This run uses the IHP SG13G2 PDK with a modified .lib file. The gates' delay, capacitance and power values were changed, so the results differ from those of the original IHP SG13G2. The other PDK files (.lef, .gds, wire RC) are unchanged.

===== src/rtl/audio_pkg.sv =====
// Types and constants shared by the codec serializer and deserializer datapaths.
package audio_pkg;

   localparam int AUDIO_DATA_WIDTH = 24;

   localparam logic LRCK_LEFT  = 1'b0;
   localparam logic LRCK_RIGHT = 1'b1;

   typedef struct packed {
      logic [AUDIO_DATA_WIDTH-1:0] left;
      logic [AUDIO_DATA_WIDTH-1:0] right;
   } stereo_sample_t;

   // What the shifter does on a recovered BCLK falling edge.
   typedef enum logic [1:0] {
      EV_NONE,
      EV_LEFT_START,
      EV_RIGHT_START,
      EV_SHIFT
   } slot_event_e;

endpackage


===== src/rtl/stereo_sample_fifo.sv =====
// Synchronous FIFO of packed stereo pairs; the head entry is visible without a read latency.
module stereo_sample_fifo #(
   parameter int WIDTH = 48,
   parameter int DEPTH = 4,
   localparam int AW = $clog2(DEPTH)
) (
   input  logic             clk_i,
   input  logic             rst_ni,
   input  logic             push_i,
   input  logic [WIDTH-1:0] push_data_i,
   input  logic             pop_i,
   output logic [WIDTH-1:0] pop_data_o,
   output logic             full_o,
   output logic             empty_o,
   output logic [AW:0]      level_o
);

   logic [WIDTH-1:0] mem_q [DEPTH];
   logic [AW-1:0]    wr_ptr_q, wr_ptr_d;
   logic [AW-1:0]    rd_ptr_q, rd_ptr_d;
   logic [AW:0]      level_q, level_d;
   logic             do_push, do_pop;

   assign full_o     = (level_q == (AW+1)'(DEPTH));
   assign empty_o    = (level_q == '0);
   assign level_o    = level_q;
   assign do_push    = push_i && !full_o;
   assign do_pop     = pop_i && !empty_o;
   assign pop_data_o = mem_q[rd_ptr_q];

   always_comb begin
      wr_ptr_d = wr_ptr_q;
      rd_ptr_d = rd_ptr_q;
      level_d  = level_q;
      if (do_push) wr_ptr_d = wr_ptr_q + 1'b1;
      if (do_pop)  rd_ptr_d = rd_ptr_q + 1'b1;
      case ({do_push, do_pop})
         2'b10:   level_d = level_q + 1'b1;
         2'b01:   level_d = level_q - 1'b1;
         default: level_d = level_q;
      endcase
   end

   always_ff @(posedge clk_i or negedge rst_ni) begin
      if (!rst_ni) begin
         wr_ptr_q <= '0;
         rd_ptr_q <= '0;
         level_q  <= '0;
      end else begin
         wr_ptr_q <= wr_ptr_d;
         rd_ptr_q <= rd_ptr_d;
         level_q  <= level_d;
      end
   end

   // Storage is left unreset so it maps onto distributed RAM.
   always_ff @(posedge clk_i) begin
      if (do_push) mem_q[wr_ptr_q] <= push_data_i;
   end

endmodule


===== src/rtl/audio_dac_serializer.sv =====
// I2S transmitter for the WM8731 DAC, slaved to codec BCLK/DACLRCK oversampled on CLOCK_50.
module audio_dac_serializer
   import audio_pkg::*;
#(
   parameter int DATA_WIDTH  = AUDIO_DATA_WIDTH,
   parameter int FIFO_DEPTH  = 4,
   parameter int SYNC_STAGES = 2
) (
   input  logic                          CLOCK_50,
   input  logic                          KEY,
   input  logic                          write,
   input  logic [DATA_WIDTH-1:0]         writedata_left,
   input  logic [DATA_WIDTH-1:0]         writedata_right,
   output logic                          write_ready,
   input  logic                          AUD_BCLK,
   input  logic                          AUD_DACLRCK,
   output logic                          AUD_DACDAT,
   output logic                          underflow,
   output logic [$clog2(FIFO_DEPTH):0]   fifo_level
);

   localparam int CW = $clog2(DATA_WIDTH);
   localparam logic [CW-1:0] CNT_MAX = CW'(DATA_WIDTH - 1);

   logic [SYNC_STAGES-1:0]  bclk_sync_q, lrck_sync_q;
   logic                    bclk_s, lrck_s;
   logic                    bclk_dly_q, bclk_rise_q, bclk_fall_q;
   logic                    lrck_q, lrck_prev_q;
   logic [DATA_WIDTH-1:0]   shift_q, hold_q;
   logic [CW-1:0]           bit_cnt_q;
   logic                    armed_q, dacdat_q, underflow_q;
   slot_event_e             slot_ev;

   logic [2*DATA_WIDTH-1:0] fifo_rd;
   logic [DATA_WIDTH-1:0]   rd_left, rd_right;
   logic                    fifo_full, fifo_empty;

   stereo_sample_fifo #(
      .WIDTH (2*DATA_WIDTH),
      .DEPTH (FIFO_DEPTH)
   ) u_fifo (
      .clk_i       (CLOCK_50),
      .rst_ni      (KEY),
      .push_i      (write),
      .push_data_i ({writedata_left, writedata_right}),
      .pop_i       (slot_ev == EV_LEFT_START),
      .pop_data_o  (fifo_rd),
      .full_o      (fifo_full),
      .empty_o     (fifo_empty),
      .level_o     (fifo_level)
   );

   assign rd_left     = fifo_rd[2*DATA_WIDTH-1:DATA_WIDTH];
   assign rd_right    = fifo_rd[DATA_WIDTH-1:0];
   assign write_ready = !fifo_full;
   assign AUD_DACDAT  = dacdat_q;
   assign underflow   = underflow_q;
   assign bclk_s      = bclk_sync_q[SYNC_STAGES-1];
   assign lrck_s      = lrck_sync_q[SYNC_STAGES-1];

   // A channel start waits for the first BCLK fall after the rise that saw LRCK move.
   always_comb begin
      slot_ev = EV_NONE;
      if (bclk_fall_q) begin
         if (lrck_q != lrck_prev_q)
            slot_ev = (lrck_q == LRCK_LEFT) ? EV_LEFT_START : EV_RIGHT_START;
         else
            slot_ev = EV_SHIFT;
      end
   end

   always_ff @(posedge CLOCK_50 or negedge KEY) begin
      if (!KEY) begin
         bclk_sync_q <= '0;
         lrck_sync_q <= '0;
         bclk_dly_q  <= 1'b0;
         bclk_rise_q <= 1'b0;
         bclk_fall_q <= 1'b0;
         lrck_q      <= LRCK_RIGHT;
         lrck_prev_q <= LRCK_RIGHT;
         shift_q     <= '0;
         hold_q      <= '0;
         bit_cnt_q   <= '0;
         armed_q     <= 1'b0;
         dacdat_q    <= 1'b0;
         underflow_q <= 1'b0;
      end else begin
         bclk_sync_q <= {bclk_sync_q[SYNC_STAGES-2:0], AUD_BCLK};
         lrck_sync_q <= {lrck_sync_q[SYNC_STAGES-2:0], AUD_DACLRCK};
         bclk_dly_q  <= bclk_s;
         bclk_rise_q <= bclk_s & ~bclk_dly_q;
         bclk_fall_q <= ~bclk_s & bclk_dly_q;
         underflow_q <= 1'b0;

         if (bclk_rise_q) begin
            lrck_q      <= lrck_s;
            lrck_prev_q <= lrck_q;
         end

         case (slot_ev)
            EV_LEFT_START: begin
               armed_q   <= 1'b1;
               bit_cnt_q <= CNT_MAX;
               if (!fifo_empty) begin
                  shift_q  <= rd_left;
                  hold_q   <= rd_right;
                  dacdat_q <= rd_left[DATA_WIDTH-1];
               end else begin
                  shift_q     <= '0;
                  hold_q      <= '0;
                  dacdat_q    <= 1'b0;
                  underflow_q <= 1'b1;
               end
            end
            EV_RIGHT_START: begin
               bit_cnt_q <= CNT_MAX;
               // Before the first left start after reset the hold register has no partner sample.
               if (armed_q) begin
                  shift_q  <= hold_q;
                  dacdat_q <= hold_q[DATA_WIDTH-1];
               end else begin
                  shift_q  <= '0;
                  dacdat_q <= 1'b0;
               end
            end
            EV_SHIFT: begin
               if (bit_cnt_q != '0) begin
                  shift_q   <= shift_q << 1;
                  dacdat_q  <= shift_q[DATA_WIDTH-2];
                  bit_cnt_q <= bit_cnt_q - 1'b1;
               end else begin
                  dacdat_q  <= 1'b0;
               end
            end
            default: ;
         endcase
      end
   end

endmodule


===== config.mk =====
export PLATFORM = ihp-sg13g2
export DESIGN_NAME = audio_dac_serializer
export DESIGN_NICKNAME = d
export VERILOG_FILES = /design/src/rtl/audio_pkg.sv /design/src/rtl/stereo_sample_fifo.sv /design/src/rtl/audio_dac_serializer.sv
export SDC_FILE = /design/constraint.sdc
export NUM_CORES = 1
export LEC_CHECK = 0
export BUFFER_PORTS_ARGS = -buffer_cell sg13g2_buf_2
export CAP_MARGIN = 20
export CORE_AREA = 20 20 207 395
export CTS_BUF_LIST = sg13g2_buf_8
export CTS_CLUSTER_DIAMETER = 200
export DETAILED_ROUTE_END_ITERATION = 8
export DIE_AREA = 0 0 227 415
export LIB_FILES = /design/modified/sg13g2_stdcell_typ_1p20V_25C.lib
export SYNTH_ARGS = -nofsm -noshare
export SYNTH_HDL_FRONTEND = slang
export SYNTH_SLANG_ARGS = --single-unit

===== constraint.sdc =====
create_clock -name CLOCK_50 -period 1 [get_ports CLOCK_50]
set_clock_uncertainty 0.05 [all_clocks]
set_input_delay 0.05 -clock CLOCK_50 [delete_from_list [all_inputs] [get_ports CLOCK_50]]
set_output_delay 0.05 -clock CLOCK_50 [all_outputs]
set_load 0.01 [all_outputs]

===== ihp-sg13g2_excerpts/config.mk =====
# Some lines of ihp-sg13g2/config.mk
# The design's config.mk overrides what is set with ?=.
export DONT_USE_CELLS += \
sg13g2_lgcp_1 \
sg13g2_sighold \
sg13g2_slgcp_1 \
sg13g2_dfrbp_2
export MIN_ROUTING_LAYER    ?= Metal2
export MAX_ROUTING_LAYER    ?= Metal5

===== ihp-sg13g2_excerpts/tech.lef =====
# Some lines of ihp-sg13g2/lef/sg13g2_tech.lef
LAYER Metal1
  TYPE ROUTING ;
  DIRECTION HORIZONTAL ;
  PITCH 0.42 ;
  WIDTH 0.16 ;
END Metal1
LAYER Metal2
  TYPE ROUTING ;
  DIRECTION VERTICAL ;
  PITCH 0.48 ;
  WIDTH 0.20 ;
END Metal2
LAYER Metal3
  TYPE ROUTING ;
  DIRECTION HORIZONTAL ;
  PITCH 0.42 ;
  WIDTH 0.20 ;
END Metal3
LAYER Metal4
  TYPE ROUTING ;
  DIRECTION VERTICAL ;
  PITCH 0.48 ;
  WIDTH 0.20 ;
END Metal4
LAYER Metal5
  TYPE ROUTING ;
  DIRECTION HORIZONTAL ;
  PITCH 0.42 ;
  WIDTH 0.20 ;
END Metal5
# Some lines of ihp-sg13g2/lef/sg13g2_stdcell.lef
SITE CoreSite
  CLASS CORE ;
  SIZE 0.48 BY 3.78 ;
END CoreSite

===== ihp-sg13g2_excerpts/setRC.tcl =====
# Some lines of ihp-sg13g2/setRC.tcl
# kohm/um and pF/um, for estimates until the routed wires are extracted.
set_layer_rc -layer Metal2 -resistance 2.53519E-03 -capacitance 1.69121E-04
set_layer_rc -layer Metal3 -resistance 1.54329E-03 -capacitance 1.82832E-04
set_layer_rc -layer Metal4 -resistance 6.31424E-04 -capacitance 1.66454E-04
set_layer_rc -layer Metal5 -resistance 6.84051E-04 -capacitance 8.57431E-05
set_wire_rc -signal -resistance 2.07259E-03 -capacitance 1.73072E-04
set_wire_rc -clock -resistance 2.48603E-03 -capacitance 1.44812E-04

===== ihp-sg13g2_excerpts/modified/cells.lib =====
/* modified .lib: these are not the original PDK's values */
/* Excerpt of the modified library that the flow read. Cells: for some kinds of gate, the type with
   the most instances after synthesis (run 1). Some cells of the worst setup path after layout (run
   1) are included. Some of that path's arcs have their delay table, with only the index points near
   the path's slews and loads. Of an arc's conditions, only those that set its delay on the path are
   kept. The other tables are samples, cut to their first index points. Everything else is left out.
   */
/* /design/modified/sg13g2_stdcell_typ_1p20V_25C.lib (modified) */
library (sg13g2_stdcell_typ_1p20V_25C) {
  delay_model : table_lookup;
  capacitive_load_unit (1,pf);
  leakage_power_unit : "1pW";
  time_unit : "1ns";
  voltage_unit : "1V";
  nom_voltage : 1.2;
  power_lut_template (POWER_7x7ds1) {
    variable_1 : input_transition_time;
    variable_2 : total_output_net_capacitance;
  }
  lu_table_template (TIMING_DELAY_7x7ds1) {
    variable_1 : input_net_transition;
    variable_2 : total_output_net_capacitance;
  }
  power_lut_template (passive_POWER_7x1ds1) {
    variable_1 : input_transition_time;
  }
  cell (sg13g2_a22oi_1) {
    area : 10.8486;
    cell_leakage_power : 80.5417;
    pin (Y) {
      direction : "output";
      function : "!((A1*A2)+(B1*B2))";
      max_capacitance : 0.3;
      timing () {
        related_pin : "A2";
        timing_sense : negative_unate;
        timing_type : combinational;
        when : "(A1 * B1)";
        cell_fall (TIMING_DELAY_7x7ds1) {
          index_1 ("0.0186, 0.0966");
          index_2 ("0.001, 0.0234");
          values ( \
            "0.0358029, 0.10608", \
            "0.0581426, 0.133706" \
          );
        }
      }
      internal_power () {
        related_pin : "B2";
        rise_power (POWER_7x7ds1) {
          index_1 ("0.0186, 0.0966");
          index_2 ("0.001, 0.0234, 0.039");
          values ( \
            "0.00261978, 0.00286716, 0.00285522", \
            "0.00235169, 0.00263824, 0.00269941" \
          );
        }
      }
    }
    pin (A1) {
      direction : "input";
      capacitance : 0.00350708;
      rise_capacitance : 0.00348104;
      fall_capacitance : 0.00353311;
    }
    pin (A2) {
      direction : "input";
      capacitance : 0.00349813;
      rise_capacitance : 0.00355618;
      fall_capacitance : 0.00344009;
    }
    pin (B1) {
      direction : "input";
      capacitance : 0.00343279;
      rise_capacitance : 0.00358781;
      fall_capacitance : 0.00327779;
    }
    pin (B2) {
      direction : "input";
      capacitance : 0.00340739;
      rise_capacitance : 0.00347903;
      fall_capacitance : 0.00333576;
    }
  }
  cell (sg13g2_and4_1) {
    area : 14.5152;
    cell_leakage_power : 136.718;
    pin (X) {
      direction : "output";
      function : "(A*B*C*D)";
      max_capacitance : 0.3;
      timing () {
        related_pin : "A";
        timing_sense : positive_unate;
        timing_type : combinational;
        cell_rise (TIMING_DELAY_7x7ds1) {
          index_1 ("0.0186, 0.0966, 0.174");
          index_2 ("0.001, 0.0234, 0.039");
          values ( \
            "0.0682698, 0.11799, 0.145331", \
            "0.086316, 0.136448, 0.16374", \
            "0.101055, 0.151737, 0.179211" \
          );
        }
      }
    }
    pin (A) {
      direction : "input";
      capacitance : 0.00263044;
      rise_capacitance : 0.0026156;
      fall_capacitance : 0.00264529;
    }
    pin (B) {
      direction : "input";
      capacitance : 0.00277033;
      rise_capacitance : 0.00280859;
      fall_capacitance : 0.00273205;
    }
    pin (C) {
      direction : "input";
      capacitance : 0.00276522;
      rise_capacitance : 0.00281382;
      fall_capacitance : 0.00271663;
    }
    pin (D) {
      direction : "input";
      capacitance : 0.00277406;
      rise_capacitance : 0.00283313;
      fall_capacitance : 0.00271497;
    }
  }
  cell (sg13g2_buf_1) {
    area : 7.2576;
    cell_leakage_power : 78.3251;
    pin (X) {
      direction : "output";
      function : "A";
      max_capacitance : 0.3;
    }
    pin (A) {
      direction : "input";
      capacitance : 0.00337245;
      rise_capacitance : 0.00341617;
      fall_capacitance : 0.00332873;
    }
  }
  cell (sg13g2_buf_2) {
    area : 9.072;
    pin (X) {
      direction : "output";
      function : "A";
      max_capacitance : 0.6;
      timing () {
        related_pin : "A";
        timing_sense : positive_unate;
        timing_type : combinational;
        cell_rise (TIMING_DELAY_7x7ds1) {
          index_1 ("0.0186, 0.0966, 0.174");
          index_2 ("0.001, 0.0468, 0.078");
          values ( \
            "0.0409299, 0.0921275, 0.124076", \
            "0.0682611, 0.120248, 0.152161", \
            "0.0859451, 0.139013, 0.170975" \
          );
        }
      }
    }
    pin (A) {
      direction : "input";
      capacitance : 0.0039027;
      rise_capacitance : 0.00396787;
      fall_capacitance : 0.00383752;
    }
  }
  cell (sg13g2_dfrbpq_1) {
    area : 48.9888;
    cell_leakage_power : 495.201;
    pin (Q) {
      direction : "output";
      function : "IQ";
      max_capacitance : 0.3;
      timing () {
        related_pin : "CLK";
        timing_sense : non_unate;
        timing_type : rising_edge;
        cell_fall (TIMING_DELAY_7x7ds1) {
          index_1 ("0.0186, 0.0966");
          index_2 ("0.0234, 0.039");
          values ( \
            "0.12338, 0.143801", \
            "0.145643, 0.166146" \
          );
        }
      }
    }
    pin (CLK) {
      direction : "input";
      capacitance : 0.00271429;
      rise_capacitance : 0.00290996;
      fall_capacitance : 0.002486;
      internal_power () {
        rise_power (passive_POWER_7x1ds1) {
          index_1 ("0.0186, 0.0966");
          values ( \
            "0.00773276, 0.00746235" \
          );
        }
      }
    }
    pin (D) {
      direction : "input";
      capacitance : 0.00139123;
      rise_capacitance : 0.00138134;
      fall_capacitance : 0.00140113;
    }
    pin (RESET_B) {
      direction : "input";
      capacitance : 0.00498493;
      rise_capacitance : 0.00499466;
      fall_capacitance : 0.00497681;
    }
    ff (IQ,IQN) {
      clear : "RESET_B'";
      clocked_on : "CLK";
      next_state : "D";
    }
  }
  cell (sg13g2_inv_1) {
    area : 5.4432;
    cell_leakage_power : 72.4537;
    pin (Y) {
      direction : "output";
      function : "!(A)";
      max_capacitance : 0.3;
      timing () {
        related_pin : "A";
        timing_sense : negative_unate;
        timing_type : combinational;
        cell_rise (TIMING_DELAY_7x7ds1) {
          index_1 ("0.0186, 0.0966, 0.174");
          index_2 ("0.001, 0.0234, 0.039");
          values ( \
            "0.013984, 0.0577299, 0.0871332", \
            "0.0270867, 0.0866177, 0.117193", \
            "0.0336323, 0.1095, 0.143641" \
          );
        }
      }
    }
    pin (A) {
      direction : "input";
      capacitance : 0.00321154;
      rise_capacitance : 0.0032695;
      fall_capacitance : 0.0031536;
    }
  }
  cell (sg13g2_mux2_1) {
    area : 18.144;
    cell_leakage_power : 162.584;
    pin (X) {
      direction : "output";
      function : "(!S*A0)+(S*A1)";
      max_capacitance : 0.3;
      timing () {
        related_pin : "A0";
        timing_sense : positive_unate;
        timing_type : combinational;
        cell_rise (TIMING_DELAY_7x7ds1) {
          index_1 ("0.0186, 0.0966");
          index_2 ("0.001, 0.0234");
          values ( \
            "0.0653205, 0.123709", \
            "0.0946831, 0.153347" \
          );
        }
      }
      internal_power () {
        related_pin : "S";
        rise_power (POWER_7x7ds1) {
          index_1 ("0.0186, 0.0966, 0.174");
          index_2 ("0.001, 0.0234");
          values ( \
            "0.00880447, 0.00917365", \
            "0.00871587, 0.00906633", \
            "0.0086856, 0.00896739" \
          );
        }
      }
    }
    pin (A0) {
      direction : "input";
      capacitance : 0.00311422;
      rise_capacitance : 0.00316177;
      fall_capacitance : 0.00306665;
    }
    pin (A1) {
      direction : "input";
      capacitance : 0.00323076;
      rise_capacitance : 0.00327813;
      fall_capacitance : 0.0031834;
    }
    pin (S) {
      direction : "input";
      capacitance : 0.00565635;
      rise_capacitance : 0.00570818;
      fall_capacitance : 0.00560451;
    }
  }
  cell (sg13g2_nand2_1) {
    area : 7.2576;
    cell_leakage_power : 50.3723;
    pin (Y) {
      direction : "output";
      function : "!(A*B)";
      max_capacitance : 0.3;
    }
    pin (A) {
      direction : "input";
      capacitance : 0.00285707;
      rise_capacitance : 0.00289836;
      fall_capacitance : 0.00281578;
    }
    pin (B) {
      direction : "input";
      capacitance : 0.00294834;
      rise_capacitance : 0.00306507;
      fall_capacitance : 0.0028316;
    }
  }
  cell (sg13g2_nand3b_1) {
    area : 12.7008;
    pin (Y) {
      direction : "output";
      function : "!(!A_N*B*C)";
      max_capacitance : 0.3;
      timing () {
        related_pin : "B";
        timing_sense : negative_unate;
        timing_type : combinational;
        cell_fall (TIMING_DELAY_7x7ds1) {
          index_1 ("0.0186, 0.0966");
          index_2 ("0.001, 0.0234, 0.039");
          values ( \
            "0.0421736, 0.144315, 0.214309", \
            "0.0607709, 0.169454, 0.239795" \
          );
        }
      }
    }
    pin (A_N) {
      direction : "input";
      capacitance : 0.00220033;
      rise_capacitance : 0.00222999;
      fall_capacitance : 0.00217066;
    }
    pin (B) {
      direction : "input";
      capacitance : 0.00294336;
      rise_capacitance : 0.003048;
      fall_capacitance : 0.00283871;
    }
    pin (C) {
      direction : "input";
      capacitance : 0.00295994;
      rise_capacitance : 0.00308004;
      fall_capacitance : 0.00283984;
    }
  }
  cell (sg13g2_nor2_1) {
    area : 7.2576;
    cell_leakage_power : 66.3388;
    pin (Y) {
      direction : "output";
      function : "!(A+B)";
      max_capacitance : 0.3;
    }
    pin (A) {
      direction : "input";
      capacitance : 0.00431777;
      rise_capacitance : 0.0042773;
      fall_capacitance : 0.00435824;
    }
    pin (B) {
      direction : "input";
      capacitance : 0.00414507;
      rise_capacitance : 0.00424973;
      fall_capacitance : 0.00404038;
    }
  }
  cell (sg13g2_nor3_2) {
    area : 16.3296;
    pin (Y) {
      direction : "output";
      function : "!(A+B+C)";
      max_capacitance : 0.6;
      timing () {
        related_pin : "C";
        timing_sense : negative_unate;
        timing_type : combinational;
        cell_rise (TIMING_DELAY_7x7ds1) {
          index_1 ("0.0186, 0.0966");
          index_2 ("0.001, 0.0468");
          values ( \
            "0.0324085, 0.177468", \
            "0.0486692, 0.197987" \
          );
        }
      }
    }
    pin (A) {
      direction : "input";
      capacitance : 0.00817876;
      rise_capacitance : 0.00808535;
      fall_capacitance : 0.00827217;
    }
    pin (B) {
      direction : "input";
      capacitance : 0.00816756;
      rise_capacitance : 0.00816521;
      fall_capacitance : 0.00816988;
    }
    pin (C) {
      direction : "input";
      capacitance : 0.00791203;
      rise_capacitance : 0.00815527;
      fall_capacitance : 0.00766877;
    }
  }
  cell (sg13g2_o21ai_1) {
    area : 9.072;
    cell_leakage_power : 77.2504;
    pin (Y) {
      direction : "output";
      function : "!((A1+A2)*B1)";
      max_capacitance : 0.3;
      timing () {
        related_pin : "A1";
        timing_sense : negative_unate;
        timing_type : combinational;
        cell_rise (TIMING_DELAY_7x7ds1) {
          index_1 ("0.0186, 0.0966");
          index_2 ("0.001, 0.0234");
          values ( \
            "0.0675099, 0.225863", \
            "0.0963018, 0.258592" \
          );
        }
      }
    }
    pin (A1) {
      direction : "input";
      capacitance : 0.003911;
      rise_capacitance : 0.00401845;
      fall_capacitance : 0.00380355;
    }
    pin (A2) {
      direction : "input";
      capacitance : 0.0038751;
      rise_capacitance : 0.00409195;
      fall_capacitance : 0.00365825;
    }
    pin (B1) {
      direction : "input";
      capacitance : 0.00372317;
      rise_capacitance : 0.00382756;
      fall_capacitance : 0.00361878;
    }
  }
  cell (sg13g2_or2_1) {
    area : 9.072;
    cell_leakage_power : 122.938;
    pin (X) {
      direction : "output";
      function : "(A+B)";
      max_capacitance : 0.3;
      timing () {
        related_pin : "A";
        timing_sense : positive_unate;
        timing_type : combinational;
        cell_rise (TIMING_DELAY_7x7ds1) {
          index_1 ("0.0186, 0.0966");
          index_2 ("0.001, 0.0234, 0.039");
          values ( \
            "0.0529847, 0.115001, 0.155828", \
            "0.0879186, 0.150426, 0.191303" \
          );
        }
      }
    }
    pin (A) {
      direction : "input";
      capacitance : 0.00357969;
      rise_capacitance : 0.00356599;
      fall_capacitance : 0.00359338;
    }
    pin (B) {
      direction : "input";
      capacitance : 0.00333082;
      rise_capacitance : 0.00340599;
      fall_capacitance : 0.00325564;
    }
  }
  cell (sg13g2_tiehi) {
    area : 7.2576;
    cell_leakage_power : 42.3883;
    pin (L_HI) {
      direction : "output";
      function : "1";
    }
  }
  cell (sg13g2_xnor2_1) {
    area : 14.5152;
    cell_leakage_power : 114.913;
    pin (Y) {
      direction : "output";
      function : "!(A^B)";
      max_capacitance : 0.3;
      timing () {
        related_pin : "A";
        timing_sense : non_unate;
        timing_type : combinational;
        cell_rise (TIMING_DELAY_7x7ds1) {
          index_1 ("0.0186, 0.0966");
          index_2 ("0.001, 0.0234");
          values ( \
            "0.0522203, 0.178958", \
            "0.0786603, 0.20984" \
          );
        }
      }
    }
    pin (A) {
      direction : "input";
      capacitance : 0.00736454;
      rise_capacitance : 0.00740802;
      fall_capacitance : 0.00732107;
    }
    pin (B) {
      direction : "input";
      capacitance : 0.00666569;
      rise_capacitance : 0.00669359;
      fall_capacitance : 0.00663778;
    }
  }
}

Results with the modified .lib:
The excerpt's cells in the synthesized netlist (run 1)
{ "synth_cells_by_type": {"columns": ["cell_type", "count", "area_um2"], "rows": [
  ["dfrbpq_1", 263, 12884.1],
  ["mux2_1", 194, 3519.9],
  ["inv_1", 54, 293.9],
  ["a22oi_1", 51, 553.3],
  ["buf_1", 36, 261.3],
  ["nand2_1", 28, 203.2],
  ["buf_2", 15, 136.1],
  ["o21ai_1", 7, 63.5],
  ["nor2_1", 6, 43.5],
  ["xnor2_1", 4, 58.1],
  ["nand3b_1", 4, 50.8],
  ["nor3_2", 1, 16.3],
  ["and4_1", 1, 14.5],
  ["or2_1", 1, 9.1],
  ["tiehi", 1, 7.3],
  ["other types (12)", 101, 2494.8],
  ["all cells", 767, 20609.7]
]} }

Cell delays on the worst setup path of the routed design (run 1)
Extracted parasitics: loads include the wires, and delays are computed at the effective capacitance, not at the whole load.
{ "layout_path_start": {"kind": "flip-flop to flip-flop", "launch_clk_at_ns": 0.2236} }
{ "layout_arcs": {"columns": ["cell_type", "arc", "edges", "input_wire_delay_ns", "input_slew_ns", "fanout", "load_cap_pF", "cell_delay_ns", "out_arrival_ns"], "rows": [
  ["dfrbpq_1", "CLK->Q", "rise->fall", 0.0000, 0.0239, 5, 0.0265, 0.1287, 0.3523],
  ["nor3_2", "C->Y", "fall->rise", 0.0004, 0.0513, 3, 0.0163, 0.0883, 0.4410],
  ["nand3b_1", "B->Y", "rise->fall", 0.0002, 0.0947, 2, 0.0121, 0.1142, 0.5553],
  ["o21ai_1", "A1->Y", "fall->rise", 0.0002, 0.0950, 1, 0.0059, 0.1309, 0.6864],
  ["buf_2", "A->X", "rise->rise", 0.0001, 0.0969, 3, 0.0344, 0.1059, 0.7923],
  ["buf_8", "A->X", "rise->rise", 0.0004, 0.0585, 8, 0.0401, 0.0658, 0.8586],
  ["buf_2", "A->X", "rise->rise", 0.0012, 0.0247, 8, 0.0377, 0.0835, 0.9432],
  ["buf_1", "A->X", "rise->rise", 0.0009, 0.0626, 4, 0.0179, 0.0862, 1.0304],
  ["a22oi_1", "A2->Y", "rise->fall", 0.0001, 0.0590, 1, 0.0040, 0.0572, 1.0876]
]} }
{ "layout_path_end": {"t_arrival_ns": 1.0877, "required_ns": 1.1028, "path_slack_ns": 0.0152} }

Results with the modified .lib:
==> results of run 1 <==
==> per-layer routing <==
| metal | part of all wire [%] | vias up |
|---|---|---|
| Metal2 | 58 | 3169 |
| Metal5 | 0.014 | - |
| Metal3 | 39 | 118 |
| Metal1 | - | 3711 |
| Metal4 | 2.5 | 4 |
==> registers in the layout (all words and copies together) (netlist names), 2 cells and up <==
signal	flops
u_fifo.wr_ptr_q	2
hold_q	24
u_fifo.rd_ptr_q	2
u_fifo.mem_q	192
shift_q	23
lrck_sync_q	2
u_fifo.level_o	3
bit_cnt_q	5
bclk_sync_q	2
==> layout by cell type (no fill, tap or decap), types with 2 or more instances in the layout <==
cell           Yosys  final
xnor2_1            4      4
buf_4              4     17
a21o_1             3      3
xor2_1             4      4
dlygate4sd3_1      0     52
mux2_1           194    194
nand2_1           28     28
tiehi              1    192
a22oi_1           51     51
nand3_1            4      4
buf_2             15     87
nor2_1             6      5
nor3_1             2      2
nand2b_1           6      6
o21ai_1            7      7
dfrbpq_1         263    263
inv_1             54     55
nand3b_1           4      4
buf_1             36     56
nor2b_1            3      3
a221oi_1          23     23
buf_8              0     65
mux4_1            48     48
a21oi_2            1      2
==> worst max-delay path by stage <==
stage / to / slack [ns] / cells after the start
CTS: u_fifo.mem_q[3][24] / 0.02 / 6
finish: shift_q[9] / 0.02 / 8
detailed placement: shift_q[2] / 0.03 / 7
global route: shift_q[1] / -0.04 / 8
floorplan: u_fifo.mem_q[1][27] / 0.03 / 8
global placement: shift_q[2] / 0.04 / 7
==> cell type report <==
cell class,count,area [um^2],share of cell area [%]
Timing Repair Buffer,228,2670,10.5
Sequential cell,263,12900,50.8
Inverter,54,294,1.16
Tie cell,192,1390,5.49
Multi-Input combinational cell,394,6980,27.5
Clock inverter,1,5.44,0.0214
Clock buffer,49,1160,4.55
==> cells by family after synthesis <==
logic type                count (synthesis)  synth area share, %
buffers and inverters                   109                 3.64
DFF                                     263                 62.5
other                                     1               0.0352
xor gates and xnor gates                  8                0.563
muxes                                   242                 26.0
AOI/OAI and AO/OA                        87                 4.96
and+or+nand+nor                          57                 2.34
==> Yosys cell counts (all sizes together) <==
library cell and count:
mux4 48, xnor2 4, or2 1, a221oi 23, o21ai 7, xor2 4, nor2b 3, and4 1
nand3b 4, dfrbpq 263, a22oi 51, a21oi 3, nor3 3, tiehi 1, inv 54, nand2 28
buf 55, nand2b 6, a21o 3, and2 1, mux2 194, nor2 6, nand3 4
==> repair_timing <==
item                       in CTS  in global routing
setup endpoints to repair       0                 52
hold buffers                   52                  0
gates resized for setup         0                  4
hold endpoints to repair      198                  0
setup buffers                   0                  7
==> worst register-to-register path, stage by stage (launching register included) <==
cell	delay, ns
dfrbpq_1	0.13
nor3_2	0.09
nand3b_1	0.11
o21ai_1	0.13
buf_2	0.11
buf_8	0.07
buf_2	0.08
buf_1	0.09
a22oi_1	0.06
==> per-stage QoR <==
stage,worst slack [ns],TNS [ns],total power (uW)
detailed placement,0.0347,0,26500
CTS,0.0232,0,32000
finish,0.0151,0,31700
global route,-0.0450,-0.376,33500
floorplan,0.0317,0,23500
global placement,0.0413,0,26200
==> where the power goes <==
group	switching, uW	total [uW]	internal, uW
Combinational	3930	9700	5770
Clock	2960	5310	2350
Sequential	1910	16700	14800
Total	8800	31700	22900
==> summary.txt, run 1 <==
STA
  – Slew margin rel.: about 91%
  – Final count of pins violating max slew: 0
  – Final Hold Vio Count: 0
  – Max frequency: roughly 1000 MHz
  – # setup viols final: 0
  – Final min period: approximately 0.98 ns
  – Final period utilization: 98.5%
  – Worst Hold Slack: around 0.064 ns
  – Max-fanout violation count: 0
  – Slew @ Worst Pin: about 0.22 ns

Synthesis
  – Register area share after synthesis: a little over three fifths
  – Share of the synthesized area in the top cell type: 62.5%
  – Cell taking the most area after synthesis: dfrbpq_1
  – Leading post-synthesis cells by cell area: dfrbpq_1, mux2_1, mux4_1, a22oi_1, a221oi_1
  – Mapped cell area: around 21000 um^2
  – Synthesis Warnings: 1
  – Flops & latches, synth: roughly 260
  – Library cells used by synthesis: 27
  – Syn avg cell area: approximately 27 um^2
  – Cells after Synth: around 770

Worst setup path
  – R2R cell count: 8
  – WP buf/inv: 4
  – Most used cell, CP: buf_2
  – Crit path DAT: around 1.1 ns
  – CP startpoint kind: register
  – Slack of the worst reg-to-reg path: about 0.015 ns
  – Crit path launch: bit_cnt_q[0]
  – Critical-path maximum fanout: 8
  – Worst endpoint required time: 1.10 ns
  – RR Endpoint: shift_q[9]
  – CP delay by family, top: buffers and inverters
  – Critical path class: reg2reg
  – Worst r2r src: bit_cnt_q[0]
  – Critical path capture point type: register
  – CP peak stage delay: approximately 0.13 ns
  – Slowest-stage cell, CP: dfrbpq_1
  – Crit-path cells: nor3_2 -> nand3b_1 -> o21ai_1 -> buf_2 -> buf_8 -> buf_2 -> buf_1 -> a22oi_1

Detailed routing
  – Metal2 WL: around 21 mm
  – Drt first pass iters: 4
  – Routed wl Metal4: ~900 um
  – Vias per cell: roughly 6
  – Initial DRC Count: between 300 and 400
  – Routed len/inst: about 30 um
  – Final WL: 35.5 mm
  – Routed Antenna Nets: 0
  – Via count: 7002
  – Metal3 Wirelength: 13.8 mm
  – # DRC: 0

Pwr
  – Leakage power: between 2 and 2.5 uW
  – Power Dens Cells: ~1200 nW/um^2
  – VDD IR max: around 13000 uV

Status
  – Status: finished clean

GRT
  – Busiest grt layer: Metal2
  – Total GRT Usage: between 5 and 6%
  – Metal2 Use GR: about 14%
  – GR Layer Usage Metal3: about 7%
  – Pin count of the biggest net entering global routing: 9
  – First-pass GRT wire length: roughly 55 mm
  – Metal4 GRT Util: 0.213%
  – Vias in the first global route: 7578
  – Remaining global-route overflow: 0
  – Initial antenna violation count: 0

Layout
  – Filler Cells Inserted: 4214
  – Final net count: ~1.2k
  – Final instance area: 25400 um^2
  – Antenna diode count: 0
  – Share of cells above drive strength 1: 14.6%
  – Final cell count without fillers: about 1.2k
  – Fin util: a little under two fifths
  – Area grow syn2layout: 23.1%

Clock network
  – Clk sinks: ~260
  – Clock Pin Slew Worst Setup and Hold Paths: 0.02 ns
  – CTS Buf Count: 42
  – CTS tree: done
  – Root Buffer: buf_8
  – Max H-tree Level: 3
  – Max clock buf depth: 3
  – Worst-skew pair later-pin latency: 0.23 ns

Floorplan
  – Die area: about 94000 um^2
  – Initial Utilization: 29.8%
  – Die height: 415 um
  – Core box area: approximately 69000 um^2
  – # IOs: 59
  – Die X-Extent: between 200 and 250 um
  – Rows: between 90 and 100
  – Tap Count: 0

Hold path
  – Min-delay worst type: reg2reg
  – Hold path depth: 0
  – HP Start: bclk_sync_q[0]
  – WHS Endpoint: bclk_sync_q[1]

Flow run
  – Max_cap viols: 0

Place
  – Post-DP Area: between 20000 and 25000 um^2
  – GPL Wtd Cong: about 0.48
  – Port buffer count: 58
  – HPWL Detailed: approximately 27 mm
  – Dpl cells: 1072
Power figures use the tool's default switching activity.
==> run 2: changes to the inputs <==
Settings changed: CORE_AREA 20 20 207 395 to 20 20 211 403, DIE_AREA 0 0 227 415 to 0 0 231 423, SYNTH_HIERARCHICAL from default to 1.
Results with the modified .lib:
==> run 2 against run 1 <==
Against the previous run:
- clock power is essentially flat
- die area grew 3.7%
- critical endpoint is now u_fifo/mem_q[1][40]
- sequential power hardly changed
==> summary.txt, run 2 <==
Status
  – Status: finished clean

Floorplan
  – Rows: 100
  – Initial Utilization: between 20 and 30%
  – Die area: slightly below 100000 um^2
  – Die height: 423 um
  – Core box area: around 72000 um^2
  – Die X-Extent: 231 um
  – Tap Count: 0
  – # IOs: slightly below 60

Detailed routing
  – Final WL: around 38 mm
  – Vias per cell: about 5.9
  – Via count: around 7.3k
  – Drt first pass iters: 4
  – Routed len/inst: about 30 um
  – Initial DRC Count: approximately 300
  – # DRC: 0
  – Routed Antenna Nets: 0

GRT
  – Pin count of the biggest net entering global routing: 9
  – GR Layer Usage Metal3: 6.75%
  – Initial antenna violation count: 0
  – Metal4 GRT Util: less than 1%
  – Remaining global-route overflow: 0
  – Metal2 Use GR: ~15%
  – Busiest grt layer: Metal2
  – Total GRT Usage: under 10%
  – First-pass GRT wire length: 57.9 mm
  – Vias in the first global route: approximately 8.0k

Synthesis
  – Cells after Synth: 834
  – Count leader, synth: dfrbpq_1
  – Share of the synthesized area in the top cell type: between 50% and 60%
  – Flops & latches, synth: 263
  – Cell taking the most area after synthesis: dfrbpq_1
  – Leading post-synthesis cells by cell area: dfrbpq_1, mux2_1, mux4_1, nand3_1, nand2_1
  – Synthesis Warnings: 4
  – Library cells used by synthesis: 29
  – Mapped cell area: approximately 21000 um^2
  – Main synth FF type: dfrbpq_1
  – Register area share after synthesis: approximately 60%
  – Synth cell count leaders: dfrbpq_1, mux2_1, nand3_1, nand2_1, mux4_1
  – Syn avg cell area: ~26 um^2

Pwr
  – Switch share: around 29%
  – Sw Pwr: between 9000 and 10000 uW
  – Leakage power: between 2 and 2.5 uW
  – Logic pwr share: about a third
  – Power Dens Cells: 1240 nW/um^2
  – Clock power share: ~16%
  – Seq pwr share: approximately half
  – Cell-internal power: 23100 uW
  – VDD IR max: approximately 13000 uV

Worst setup path
  – Critical path class: in2reg
  – Critical path capture point type: register
  – Crit path DAT: roughly 1.1 ns
  – Critical-path maximum fanout: 8
  – Worst endpoint required time: around 1.1 ns
  – CP startpoint kind: input pin

Clock network
  – Max clock buf depth: 3
  – Root Buffer: buf_8
  – CTS tree: done
  – Clk sinks: 263
  – Max H-tree Level: 3
  – Worst-skew pair later-pin latency: between 0.2 and 0.25 ns
  – CTS Buf Count: 42
  – Clock Pin Slew Worst Setup and Hold Paths: about 0.02 ns

Layout
  – Most flops, register: u_fifo/mem_q
  – Max reg flops: 192
  – Largest registers: u_fifo/mem_q x192, hold_q x24, shift_q x23
  – Area grow syn2layout: 21.3%
  – Most common cell after layout, fill and taps aside: dfrbpq_1
  – Share of cells above drive strength 1: between 10 and 15%
  – Most frequent cells in the layout: dfrbpq_1, mux2_1, tiehi, nand3_1, buf_2
  – Final net count: between 1k and 1.5k
  – Final instance area: between 20000 and 30000 um^2
  – Antenna diode count: 0

STA
  – Final Hold Vio Count: 0
  – Slew @ Worst Pin: 0.258 ns
  – Worst Hold Slack: 0.0502 ns
  – Max-fanout violation count: 0
  – Setup TNS Final: 0 ns
  – Final min period: 0.957 ns
  – Final count of pins violating max slew: 0
  – Final period utilization: 95.7%
  – Slew margin rel.: roughly nine tenths
  – Max frequency: 1040 MHz
  – # setup viols final: 0
  – Worst setup margin: about 0.043 ns

Place
  – Setup WS pre-CTS: around 0.028 ns
  – Post-DP Area: about 24000 um^2
  – Port buffer count: 58
  – HPWL Detailed: 29.1 mm
  – GPL Wtd Cong: 0.482

Flow run
  – Max_cap viols: 0

Hold path
  – Min-delay worst type: in2async
[run 2: worst paths after layout]
| check | startpoint | end | slack, ns | cells past startpoint |
|---|---|---|---|---|
| worst min-delay path | KEY | shift_q[19] | 0.05 | 2 |
| worst max-delay path | write | u_fifo/mem_q[1][40] | 0.04 | 8 |
| min in group CLOCK_50 | bclk_sync_q[0] | bclk_sync_q[1] | 0.06 | 0 |
| worst max register to register | lrck_prev_q | shift_q[21] | 0.05 | 6 |
| worst min register to register | bclk_sync_q[0] | bclk_sync_q[1] | 0.06 | 0 |
| max in group asynchronous | KEY | hold_q[9] | 0.59 | 3 |
[run 2: what timing repair did]
item,CTS,global route
setup buffers,0,3
resized for setup,0,4
hold endpoints to repair,196,0
hold buffers,51,0
setup endpoints to repair,0,20
[run 2: cell families after synthesis]
kind of cell | synth area share, %
compound gates | 2.06
flops | 59.9
simple gates | 7.46
xor+xnor | 0.405
other cells | 0.0338
buf+inv | 3.23
mux | 26.9
[run 2: through the flow]
| step | power (uW) | util [%] | instances |
|---|---|---|---|
| 2_1_floorplan | 24000 | - | 1025 |
| 6_report | 32400 | 36.2 | 1244 |
| 3_3_place_gp | 26900 | 33.4 | 1140 |
| 5_1_grt | 34200 | 36.2 | 1244 |
| 4_1_cts | 32700 | 36.1 | 1241 |
| 3_5_place_dp | 27200 | 33.4 | 1140 |
[run 2: critical path, stage by stage]
cell	delay [ns]
dlygate4sd3_1	0.26
buf_2	0.09
nand2_1	0.05
a21oi_1	0.11
nor2b_2	0.14
buf_8	0.09
buf_1	0.12
mux2_1	0.16
[run 2: per-layer routing]
layer,vias to the layer above,wire length [um],part of all wire [%]
Metal1,3935,-,-
Metal2,3345,23400,62
Metal3,69,13800,37
Metal4,0,465,1.2
Metal5,-,0,0
[run 2: final cells by class]
class                   instances  area (um^2)
clock buffers                  49         1160
flip-flops and latches        263        12900
tie cells                     192         1390
clock inverters                 1         5.44
multi-input cells             503         7910
inverters                       8         43.5
fillers                      4376        46000
repair buffers                228         2670
[run 2: power by group through the flow]
stage	logic [uW]	registers [uW]	clock network, uW
finish	10500	16700	5320
global route	11300	17100	5840
CTS	10600	16700	5430
detailed placement	10400	16800	0
global placement	10300	16600	0
floorplan	7900	16100	0
